[src/rtl/decoder_nxm_reg.sv]
// Registered N-to-M decoder with a valid/ready input handshake,
// selectable output encoding and a programmable output hold timer.
//
// Ports:
//   clk        rising-edge clock
//   rst_n      asynchronous active-low reset
//   en         block enable; low clears the output on the next edge
//   mode       00 one-hot, 01 thermometer, 10 active-low one-hot, 11 binary
//   hold_cyc   0 = level output, N>0 = output held exactly N cycles
//   in_valid   input code valid
//   in_ready   block can accept a code (combinational)
//   in         code to decode
//   out        registered decoded pattern
//   out_valid  out holds a live pattern
//   err        one-cycle pulse after an out-of-range accept
module decoder_nxm_reg #(
    parameter int IN_W   = 3,
    parameter int OUT_W  = 8,
    parameter int HOLD_W = 4
) (
    input  logic              clk,
    input  logic              rst_n,
    input  logic              en,
    input  logic [1:0]        mode,
    input  logic [HOLD_W-1:0] hold_cyc,
    input  logic              in_valid,
    output logic              in_ready,
    input  logic [IN_W-1:0]   in,
    output logic [OUT_W-1:0]  out,
    output logic              out_valid,
    output logic              err
);

    typedef enum logic {
        IDLE   = 1'b0,
        ACTIVE = 1'b1
    } state_t;

    // OUT_W may equal 2**IN_W, so the limit needs one extra bit.
    localparam logic [IN_W:0] LIMIT = (IN_W + 1)'(OUT_W);

    state_t              state;
    state_t              state_nxt;
    logic [HOLD_W-1:0]   cnt;
    logic [HOLD_W-1:0]   cnt_nxt;
    logic [OUT_W-1:0]    out_nxt;
    logic                out_valid_nxt;
    logic                err_nxt;

    logic [IN_W:0]       code_ext;
    logic                in_range;
    logic                bad_code;
    logic                accept;
    logic [OUT_W-1:0]    onehot;
    logic [OUT_W-1:0]    thermo;
    logic [OUT_W-1:0]    pattern;

    assign code_ext = {1'b0, in};
    assign in_range = code_ext < LIMIT;
    assign bad_code = (mode != 2'b11) && !in_range;

    // In pulse mode the counter is non-zero for the whole ACTIVE
    // period, so a zero counter while ACTIVE means level mode.
    assign in_ready = en && ((state == IDLE) || (cnt == '0));
    assign accept   = in_valid && in_ready;

    always_comb begin
        onehot = '0;
        thermo = '0;
        for (int j = 0; j < OUT_W; j++) begin
            onehot[j] = (code_ext == (IN_W + 1)'(j));
            thermo[j] = ((IN_W + 1)'(j) <= code_ext);
        end
    end

    always_comb begin
        pattern = '0;
        unique case (mode)
            2'b00: pattern = onehot;
            2'b01: pattern = thermo;
            2'b10: pattern = ~onehot;
            2'b11: pattern = OUT_W'(in);
            default: pattern = '0;
        endcase
    end

    always_comb begin
        state_nxt     = state;
        cnt_nxt       = cnt;
        out_nxt       = out;
        out_valid_nxt = out_valid;
        err_nxt       = 1'b0;

        if (!en) begin
            state_nxt     = IDLE;
            cnt_nxt       = '0;
            out_nxt       = '0;
            out_valid_nxt = 1'b0;
        end else if (accept) begin
            if (bad_code) begin
                state_nxt     = IDLE;
                cnt_nxt       = '0;
                out_nxt       = '0;
                out_valid_nxt = 1'b0;
                err_nxt       = 1'b1;
            end else begin
                state_nxt     = ACTIVE;
                cnt_nxt       = hold_cyc;
                out_nxt       = pattern;
                out_valid_nxt = 1'b1;
            end
        end else if ((state == ACTIVE) && (cnt != '0)) begin
            if (cnt == HOLD_W'(1)) begin
                state_nxt     = IDLE;
                cnt_nxt       = '0;
                out_nxt       = '0;
                out_valid_nxt = 1'b0;
            end else begin
                cnt_nxt = cnt - HOLD_W'(1);
            end
        end
    end

    always_ff @(posedge clk or negedge rst_n) begin
        if (!rst_n) begin
            state     <= IDLE;
            cnt       <= '0;
            out       <= '0;
            out_valid <= 1'b0;
            err       <= 1'b0;
        end else begin
            state     <= state_nxt;
            cnt       <= cnt_nxt;
            out       <= out_nxt;
            out_valid <= out_valid_nxt;
            err       <= err_nxt;
        end
    end

endmodule

[config.mk]
export PLATFORM = ihp-sg13g2
export DESIGN_NAME = decoder_nxm_reg
export DESIGN_NICKNAME = d
export VERILOG_FILES = /design/src/rtl/decoder_nxm_reg.sv
export SDC_FILE = /design/constraint.sdc
export NUM_CORES = 1
export LEC_CHECK = 0
export ABC_CLOCK_PERIOD_IN_PS = 1160
export BUFFER_PORTS_ARGS = -buffer_cell sg13g2_buf_4
export CORE_AREA = 18 18 81 84
export CTS_CLUSTER_DIAMETER = 120
export DETAILED_ROUTE_END_ITERATION = 12
export DIE_AREA = 0 0 99 102
export PLACE_DENSITY = 0.66
export SLEW_MARGIN = 10
export SYNTH_ARGS = -nofsm -noshare
export SYNTH_HDL_FRONTEND = slang
export SYNTH_SLANG_ARGS = --single-unit
[constraint.sdc]
create_clock -name clk -period 1.16 [get_ports clk]
set_input_delay 0.174 -clock clk [delete_from_list [all_inputs] [get_ports clk]]
set_output_delay 0.174 -clock clk [all_outputs]
set_load 0.01 [all_outputs]
=== Word-level counts from Yosys, hierarchy flattened ===
Index checks and enable logic that the tools add are counted.

* Output and inout port bits: 11
* Flip-flop bits (word level): 14
* Bits of input ports: 13

* Mux-type cells: 19
* Reduce and logical (&&, ||, !) cells: 11
* Equality and inequality tests: 14
* Bitwise logic cells: 2
* Add/subtract/negate cells: 1
* Order comparisons: 8

{| class="wikitable"
|+ Operators with widths
! kind !! number
|-
| 8-bit 2-to-1 mux || 5
|-
| 8-bit one-hot mux with 4 select lines || 1
|-
| 4-bit 2-to-1 mux || 5
|-
| 3-bit equality test, second input constant || 4
|-
| 3-bit <= comparator, first input constant || 4
|-
| 4-bit zero test || 2
|-
| 1-bit 2-to-1 mux || 8
|-
| 8-bit inverter || 1
|-
| 3-bit by 2-bit equality test with 1-bit output, second input constant || 2
|-
| 2-bit by 3-bit <= comparator with 1-bit output, first input constant || 2
|-
| 3-bit by 1-bit inequality test with 1-bit output, second input constant || 2
|-
| 2-bit equality test, second input constant || 2
|-
| 4-bit by 1-bit equality test with 1-bit output, second input constant || 1
|-
| 1-bit logical AND || 4
|-
| 3-bit by 4-bit less-than comparator with 1-bit output, second input constant || 1
|-
| 4-bit nonzero test || 1
|-
| 4-bit by 1-bit subtractor with 4-bit output, second input constant || 1
|-
| 3-bit by 1-bit equality test with 1-bit output, second input constant || 1
|-
| 1-bit by 3-bit <= comparator with 1-bit output, first input constant || 1
|-
| 2-bit by 1-bit equality test with 1-bit output, second input constant || 1
|-
| 2-bit zero test || 1
|-
| 2-bit inequality test, second input constant || 1
|-
| 2-bit AND reduction || 1
|-
| 1-bit zero test || 1
|-
| other kinds (2) || 2
|}

=== Depth between registers and ports, before layout ===
Gate-level depths: netlist of the first run.

* Depth in word-level cells: 6
* Depth in mapped cells: 5
* Depth with buffers taken out: 4

=== Worst setup path before layout of the first run ===
Ideal clock, no wire load.

* Path kind: reg-to-reg
* Start: register cnt[0]
* End: register out[2]
* Clock period less this slack: 0.946 ns
* Arrival: 0.830 ns
* Stages on the path, launching flop included: 5
* Path buffers: 0
* Setup slack: 0.214 ns
* Required time: 1.043 ns
* Cell sequence: dfrbpq_1 or4_2 a21o_2 a221oi_1 a21o_1

* Cells in the longest elaborated chain, start to end: 6
* Elaborated cells between the ends (all ways): 12

{| class="wikitable"
|+ RTL lines
! item !! RTL line !! RTL
|-
| start: declaration || 44 || <nowiki>logic [HOLD_W-1:0] cnt;</nowiki>
|-
| start signal: assignment || 133 || <nowiki>cnt <= cnt_nxt;</nowiki>
|-
| 4-bit zero test || 64 || <nowiki>assign in_ready = en && ((state == IDLE) || (cnt == '0));</nowiki>
|-
| 1-bit logical OR || 64 ||
|-
| 1-bit logical AND || 64 ||
|-
| 1-bit logical AND || 65 || <nowiki>assign accept = in_valid && in_ready;</nowiki>
|-
| 3-bit by 1-bit inequality test with 1-bit output (no line) or 8-bit 2-to-1 mux (tied branches) || - ||
|-
| 2-bit AND reduction (no line) or 8-bit 2-to-1 mux (tied branches) || - ||
|-
| end signal: assignment || 134 || <nowiki>out <= out_nxt;</nowiki>
|-
| end: declaration || 29 || <nowiki>output logic [OUT_W-1:0] out,</nowiki>
|}

Parallel ways exist; a longest one is shown, timed or not.
A chain may end at the register's enable or synchronous reset.

=== Final worst setup path of the first run ===
* Start: register cnt[0]
* End: output port in_ready

* Cells in the longest elaborated chain, start to end: 3

{| class="wikitable"
|+ RTL lines
! item !! RTL line !! RTL
|-
| 4-bit zero test || 64 ||
|-
| 1-bit logical OR || 64 ||
|-
| 1-bit logical AND || 64 ||
|-
| end: declaration || 27 || <nowiki>output logic in_ready,</nowiki>
|}

No other way between the ends.

==> summary.md, run 1 <==
| Metric | Value |
|---|---|
| Outcome | finished clean |
| FF+latch area | 637 um^2 |
| Ant diodes | 0 |
| R2R setup slack | 0.11 ns |
| Lkg Pwr | 135 nW |
| PwrDens | 535 nW/um^2 |
| CTS tree | done |
| Worst-path clk slew | 0.07 ns |
| Vias in the first global route | 893 |
| Worst R2R Start | cnt[0] |
| Post-Route WL | 3170 um |
| Mux cell area share after synthesis | 3.32% |
| Core ar. | 4010 um^2 |
| Wirelength per Cell | 21.7 um |
| Cell row count | 17 |
| Final core occ | 50.0% |
| Starting DRT DRC Count | 35 |
| Synthesized cell area | 1640 um^2 |
| Setup-failing EPs final | 0 |
| Syn nets | 131 |
| Distinct cells, synth | 29 |
| Largest delay share family, worst path | simple AND/OR/NAND/NOR gates |
| Max-slew violation count | 0 |
| Fin. Hold Viols | 0 |
| Io pins | 24 |
| Worst reg-to-reg path cell count | 4 |
| Worst EP arrival | 0.92 ns |
| # clock sinks | 13 |
| Multi-input gate area | 878 um^2 |
| Slew @ Worst Pin | 0.300 ns |
| RR Endpoint | out[2] |
| Nature of the critical path endpoint | output pin |
| Die H | 102 um |
| Routability congestion estimate from global placement | 0.468 |
| Tcrit/Tclk final | 94.1% |
| Register bit total from synthesis | 13 |
| Die area | 10100 um^2 |
| Synthesis warning total | 1 |
| Detailed Place HPWL | 2640 um |
| Worst vdd ir | 7.06 mV |
| Global-route wire length before repair | 5220 um |
| Share of cells above drive strength 1 | 21.9% |
| Post_cts resized | 0 |
| Synthesis-to-layout area growth | 22.2% |
| Fin nets | 160 |
| Pre-CTS setup slack | 0.133 ns |
| Max-slew headroom | 88.0% |
| RSZ-0062 raised after global routing | false |
| Hold Path Class | input port to asynchronous set/reset pin |
| Vias | 880 |
| Crit path depth | 3 |
| Residual DRC count | 0 |
| DIE WIDTH | 99 um |
| Initial antenna violation count | 0 |
| Min Tclk post-route | 1.09 ns |
| First-pass detailed-route iteration total | 4 |
| CP startpoint kind | flop |
| Crit path kind | flop to output pin |
| Post-synthesis xor/xnor area fraction | 0.885% |
| CP max-delay cell | or4_2 |
| Setup tns final | 0 ns |
| Skew final | 0.00507 ns |
| Post-synthesis cell count | 118 |
| Post-CTS Setup Inserts | 0 |
| MaxCap Viol Count | 0 |
| CP max FO | 7 |
| Root buf cell | buf_2 |
| Grt total ovfl | 0 |
| Antenna Nets Post-Route | 0 |
| CTS Buffer Depth | 2 |
| Max Clock Freq | 916 MHz |
| Largest family of logic cells by synthesized area | compound AO/OA/AOI/OAI gates |
| Via density | 6.03 |
| Worst EP required | 0.99 ns |
| Largest stage delay, worst path | 0.30 ns |
| Crit path cell chain | or4_2 > a21oi_1 > buf_4 |
| Port Buffers | 22 |
| Clock latency on the worst-skew pair | 0.17 ns |
| Post-route setup slack | 0.0680 ns |
| Fill cell total of the finished layout | 245 |
| All-Layer GR Usage | 4.52% |
| TritonCTS buffer count | 3 |
| Mean area per synthesized cell | 13.9 um^2 |
| Tap cells | 0 |
| WP buf/inv | 1 |
| Sequential fraction of the synthesis area | 38.8% |
| H-tree Lvls | 1 |
| Compound-Gate Fraction of Synth Area | 26.8% |
| Pin count of the biggest net entering global routing | 9 |
| Simple-Gate Fraction of Synth Area | 22.6% |
| Pins over their fanout limit | 0 |
| Initial core utilization | 40.9% |
| CTS Hold Buffers Added | 0 |
[flip-flops by register name, indices dropped and copies added (netlist names)]
| signal | flops |
|---|---|
| out | 8 |
| cnt | 4 |
| state | 1 |
[power breakdown]
| part | internal, mW | switching, mW | total (mW) |
|---|---|---|---|
| logic | 0.126 | 0.121 | 0.246 |
| registers | 0.657 | 0.0256 | 0.683 |
| clock network | 0.0546 | 0.0881 | 0.143 |
| total | 0.838 | 0.234 | 1.07 |
[area by class of cell]
cell class              count  share of cell area (%)
clock inverters             1                   0.271
clock buffers               3                    1.36
flip-flops and latches     13                    31.8
inverters                  12                    3.26
tie cells                   1                   0.362
repair buffers             31                    19.2
multi-input cells          85                    43.8
[synthesized netlist by cell type]
library cell   n  share of area, %
or4_2          1               1.0
nand3_1        4               2.2
a21oi_1        9               5.0
or3_2          1              0.89
nand2b_1       4               2.2
nor3_2         1               1.0
nand4_1        1              0.66
o21ai_1       13               7.2
buf_2          1              0.55
a21oi_2        1              0.89
nor2_1         9               4.0
a221oi_1       2               1.8
a21o_1        10               7.7
dfrbpq_1      13                39
nand3b_1       2               1.5
a22oi_1        5               3.3
nor2b_1        2               1.1
mux2_1         3               3.3
buf_1          6               2.7
and2_1         1              0.55
tielo          1              0.44
xor2_1         1              0.89
or2_1          2               1.1
a21o_2         1              0.89
nand2_1        5               2.2
nor3_1         5               2.8
nor2_2         1              0.66
inv_1         12               4.0
or2_2          1              0.66
[logic make-up (layout without fill, tap and decap cells)]
group | Yosys count | in the layout
XOR/XNOR | 1 | 1
buffers and inverters | 19 | 47
other | 1 | 1
flip-flops | 13 | 13
AO/OA/AOI/OAI | 41 | 41
AND/OR/NAND/NOR | 40 | 40
multiplexers | 3 | 3
[worst reg2reg max path: stages, from the launching register on]
cell	delay [ns]
dfrbpq_1	0.24
or4_2	0.30
a21o_2	0.19
a221oi_1	0.11
a21o_1	0.10
[worst max-delay path by stage]
stage	to	slack, ns	startpoint
after detailed placement	out[2]	0.13	cnt[0]
after floorplan	out[2]	0.21	cnt[0]
final	in_ready	0.07	cnt[0]
after global routing	in_ready	0.02	cnt[0]
after global placement	out[6]	0.16	cnt[0]
after CTS	in_ready	0.07	cnt[0]
[placed cells by master, fill, tap and decap left out, types with 2 or more instances in the layout]
cell      netlist  layout
nand2b_1        4       4
a21o_1         10      10
nor2_1          9       9
dfrbpq_1       13      13
nand2_1         5       5
nand3b_1        2       2
nor3_1          5       5
mux2_1          3       3
nand3_1         4       4
buf_4           0      22
nor2b_1         2       2
a21oi_1         9       9
a22oi_1         5       5
or2_1           2       2
buf_2           1       3
buf_1           6       9
o21ai_1        13      13
inv_1          12      13
a221oi_1        2       2
[routing by layer]
| metal | wire [um] | up-vias | track usage, % |
|---|---|---|---|
| Metal5 | 0 | - | 0 |
| Metal1 | - | 475 | - |
| Metal4 | 47 | 0 | 0.188 |
| Metal2 | 1790 | 397 | 12.0 |
| Metal3 | 1330 | 8 | 6.43 |
[stage by stage]
step	total power, mW	instances	cell area [um^2]	hold slack (ns)
2_1_floorplan	0.833	118	1640	0.271
3_3_place_gp	0.939	142	1970	0.304
3_5_place_dp	0.943	142	1970	0.309
4_1_cts	1.08	146	2000	0.193
5_1_grt	1.12	146	2000	0.186
6_report	1.07	146	2000	0.194
Note: power is estimated with default switching activity, not from simulation.
==> run 2: changes to the inputs <==
--- a/config.mk
+++ b/config.mk
@@ -12,6 +12,7 @@
 export DETAILED_ROUTE_END_ITERATION = 12
 export DIE_AREA = 0 0 99 102
 export PLACE_DENSITY = 0.66
+export RECOVER_POWER = 100
 export SLEW_MARGIN = 10
 export SYNTH_ARGS = -nofsm -noshare
 export SYNTH_HDL_FRONTEND = slang
==> summary.md, run 2 (same netlist as run 1, synthesis figures left out) <==
| Metric | Value |
|---|---|
| Outcome | finished clean |
| Nature of the critical path endpoint | output pin |
| Biggest regs | out: 8 flops, cnt: 4 flops, state: 1 flops |
| Setup-failing EPs final | 0 (unchanged) |
| Worst vdd ir | 7.08 mV (+0.30%) |
| Worst EP required | 0.99 ns (about the same) |
| Tcrit/Tclk final | 94.3% (+0.15 points) |
| # clock sinks | 13 (unchanged) |
| Starting DRT DRC Count | 35 (unchanged) |
| Antenna Nets Post-Route | 0 (unchanged) |
| CTS tree | done |
| CTS Hold Buffers Added | 0 (unchanged) |
| Ant diodes | 0 (unchanged) |
| Hold Path Class | input port to flop |
| Worst EP arrival | 0.92 ns (about the same) |
| CP max FO | 7 (unchanged) |
| Pin count of the biggest net entering global routing | 9 (unchanged) |
| Max FFs per register | 8 (unchanged) |
| Die area | 10100 um^2 (unchanged) |
| Core ar. | 4010 um^2 (unchanged) |
| Post_cts resized | 0 (unchanged) |
| Setup tns final | 0 ns (unchanged) |
| Global-route wire length before repair | 5220 um (unchanged) |
| Worst-path clk slew | 0.08 ns (about the same) |
| First-pass detailed-route iteration total | 4 (unchanged) |
| Grt total ovfl | 0 (unchanged) |
| Slew @ Worst Pin | 0.281 ns (-0.0188 ns) |
| Pins over their fanout limit | 0 (unchanged) |
| Via density | 6.05 (+0.34%) |
| Die H | 102 um (unchanged) |
| Clock latency on the worst-skew pair | 0.17 ns (about the same) |
| Post-CTS Setup Inserts | 0 (unchanged) |
| CP startpoint kind | flop |
| All-Layer GR Usage | 4.52% (unchanged) |
| Most frequent cells in the layout | 13 x inv_1, 13 x o21ai_1, 13 x dfrbpq_1 |
| Crit path kind | flop to output pin |
| Lkg Pwr | 135 nW (-0.67%) |
| Cell row count | 17 (unchanged) |
| Final core occ | 49.3% (-0.68 points) |
| Residual DRC count | 0 (unchanged) |
| RSZ-0062 raised after global routing | false |
| Wirelength per Cell | 21.8 um (+0.60%) |
| PwrDens | 535 nW/um^2 (+0.13%) |
| Initial antenna violation count | 0 (unchanged) |
| Min Tclk post-route | 1.09 ns (+0.00176 ns) |
| Io pins | 24 (unchanged) |
| Initial core utilization | 40.9% (unchanged) |
| Vias | 883 (+0.34%) |
| Fin nets | 160 (unchanged) |
| H-tree Lvls | 1 (unchanged) |
| Synthesis-to-layout area growth | 20.6% |
| Routability congestion estimate from global placement | 0.468 (unchanged) |
| TritonCTS buffer count | 3 (unchanged) |
| Max-slew headroom | 88.8% (+0.75 points) |
| Detailed Place HPWL | 2640 um (unchanged) |
| Tap cells | 0 (unchanged) |
| DIE WIDTH | 99 um (unchanged) |
| Port Buffers | 22 (unchanged) |
| Max-slew violation count | 0 (unchanged) |
| Skew final | 0.00649 ns (+0.00142 ns) |
| Max Clock Freq | 914 MHz (-0.16%) |
| CTS Buffer Depth | 2 (unchanged) |
| Share of cells above drive strength 1 | 13.7% (-8.2 points) |
| Root buf cell | buf_2 |
| Fin. Hold Viols | 0 (unchanged) |
| Most flops, register | out |
| MaxCap Viol Count | 0 (unchanged) |
| Vias in the first global route | 893 (unchanged) |
| Post-Route WL | 3180 um (+0.60%) |
-- run 2: cell types whose count changed in the layout (fill, tap and decap cells not counted) --
| cell | change |
|---|---|
| buf_4 | -10 |
| nor2_1 | +1 |
| a21o_2 | -1 |
| nor2_2 | -1 |
| dlygate4sd2_1 | +6 |
| buf_1 | +3 |
| a21o_1 | +1 |
| dlygate4sd1_1 | +1 |
-- run 2: metrics by stage --
stage	cell area [um^2]	hold WS (ns)	power (mW)	setup slack [ns]	std cells
floorplan	1640	0.271	0.833	0.214	118
global placement	1970	0.304	0.939	0.164	142
detailed placement	1970	0.309	0.943	0.133	142
CTS	2000	0.193	1.08	0.0652	146
global route	1980	0.226	1.10	0.0165	146
finish	1980	0.222	1.06	0.0662	146
-- run 2: per-layer routing --
metal | global-route usage (%) | wire length [um] | vias to the layer above
Metal5 | 0 | 0 | -
Metal4 | 0.188 | 47 | 0
Metal3 | 6.43 | 1340 | 8
Metal2 | 12.0 | 1800 | 401
Metal1 | - | - | 474
-- run 2: critical path: stages (launching register included) --
cell	delay, ns
dfrbpq_1	0.24
or4_2	0.30
a21oi_1	0.10
buf_4	0.11
-- run 2: worst paths after layout --
check | end | start | cells past startpoint | slack [ns]
max | in_ready | cnt[0] | 3 | 0.07
min in group asynchronous | out[7] | rst_n | 1 | 0.27
max in group asynchronous | cnt[1] | rst_n | 2 | 0.58
max reg2reg | out[2] | cnt[0] | 4 | 0.09
min reg2reg | out[6] | out[6] | 1 | 0.32
min | cnt[3] | en | 3 | 0.22
-- run 2: where the power goes --
| part | switching, mW | internal, mW | total, mW |
|---|---|---|---|
| Sequential | 0.0238 | 0.657 | 0.681 |
| Clock | 0.0887 | 0.0546 | 0.143 |
| Combinational | 0.119 | 0.115 | 0.235 |
| Total | 0.232 | 0.827 | 1.06 |
-- run 2: area by class of cell --
class | count | area (um^2)
Tie cell | 1 | 7.26
Fill cell | 250 | 2030
Inverter | 12 | 65.3
Clock inverter | 1 | 5.44
Sequential cell | 13 | 637
Multi-Input combinational cell | 85 | 873
Clock buffer | 3 | 27.2
Timing Repair Buffer | 31 | 363
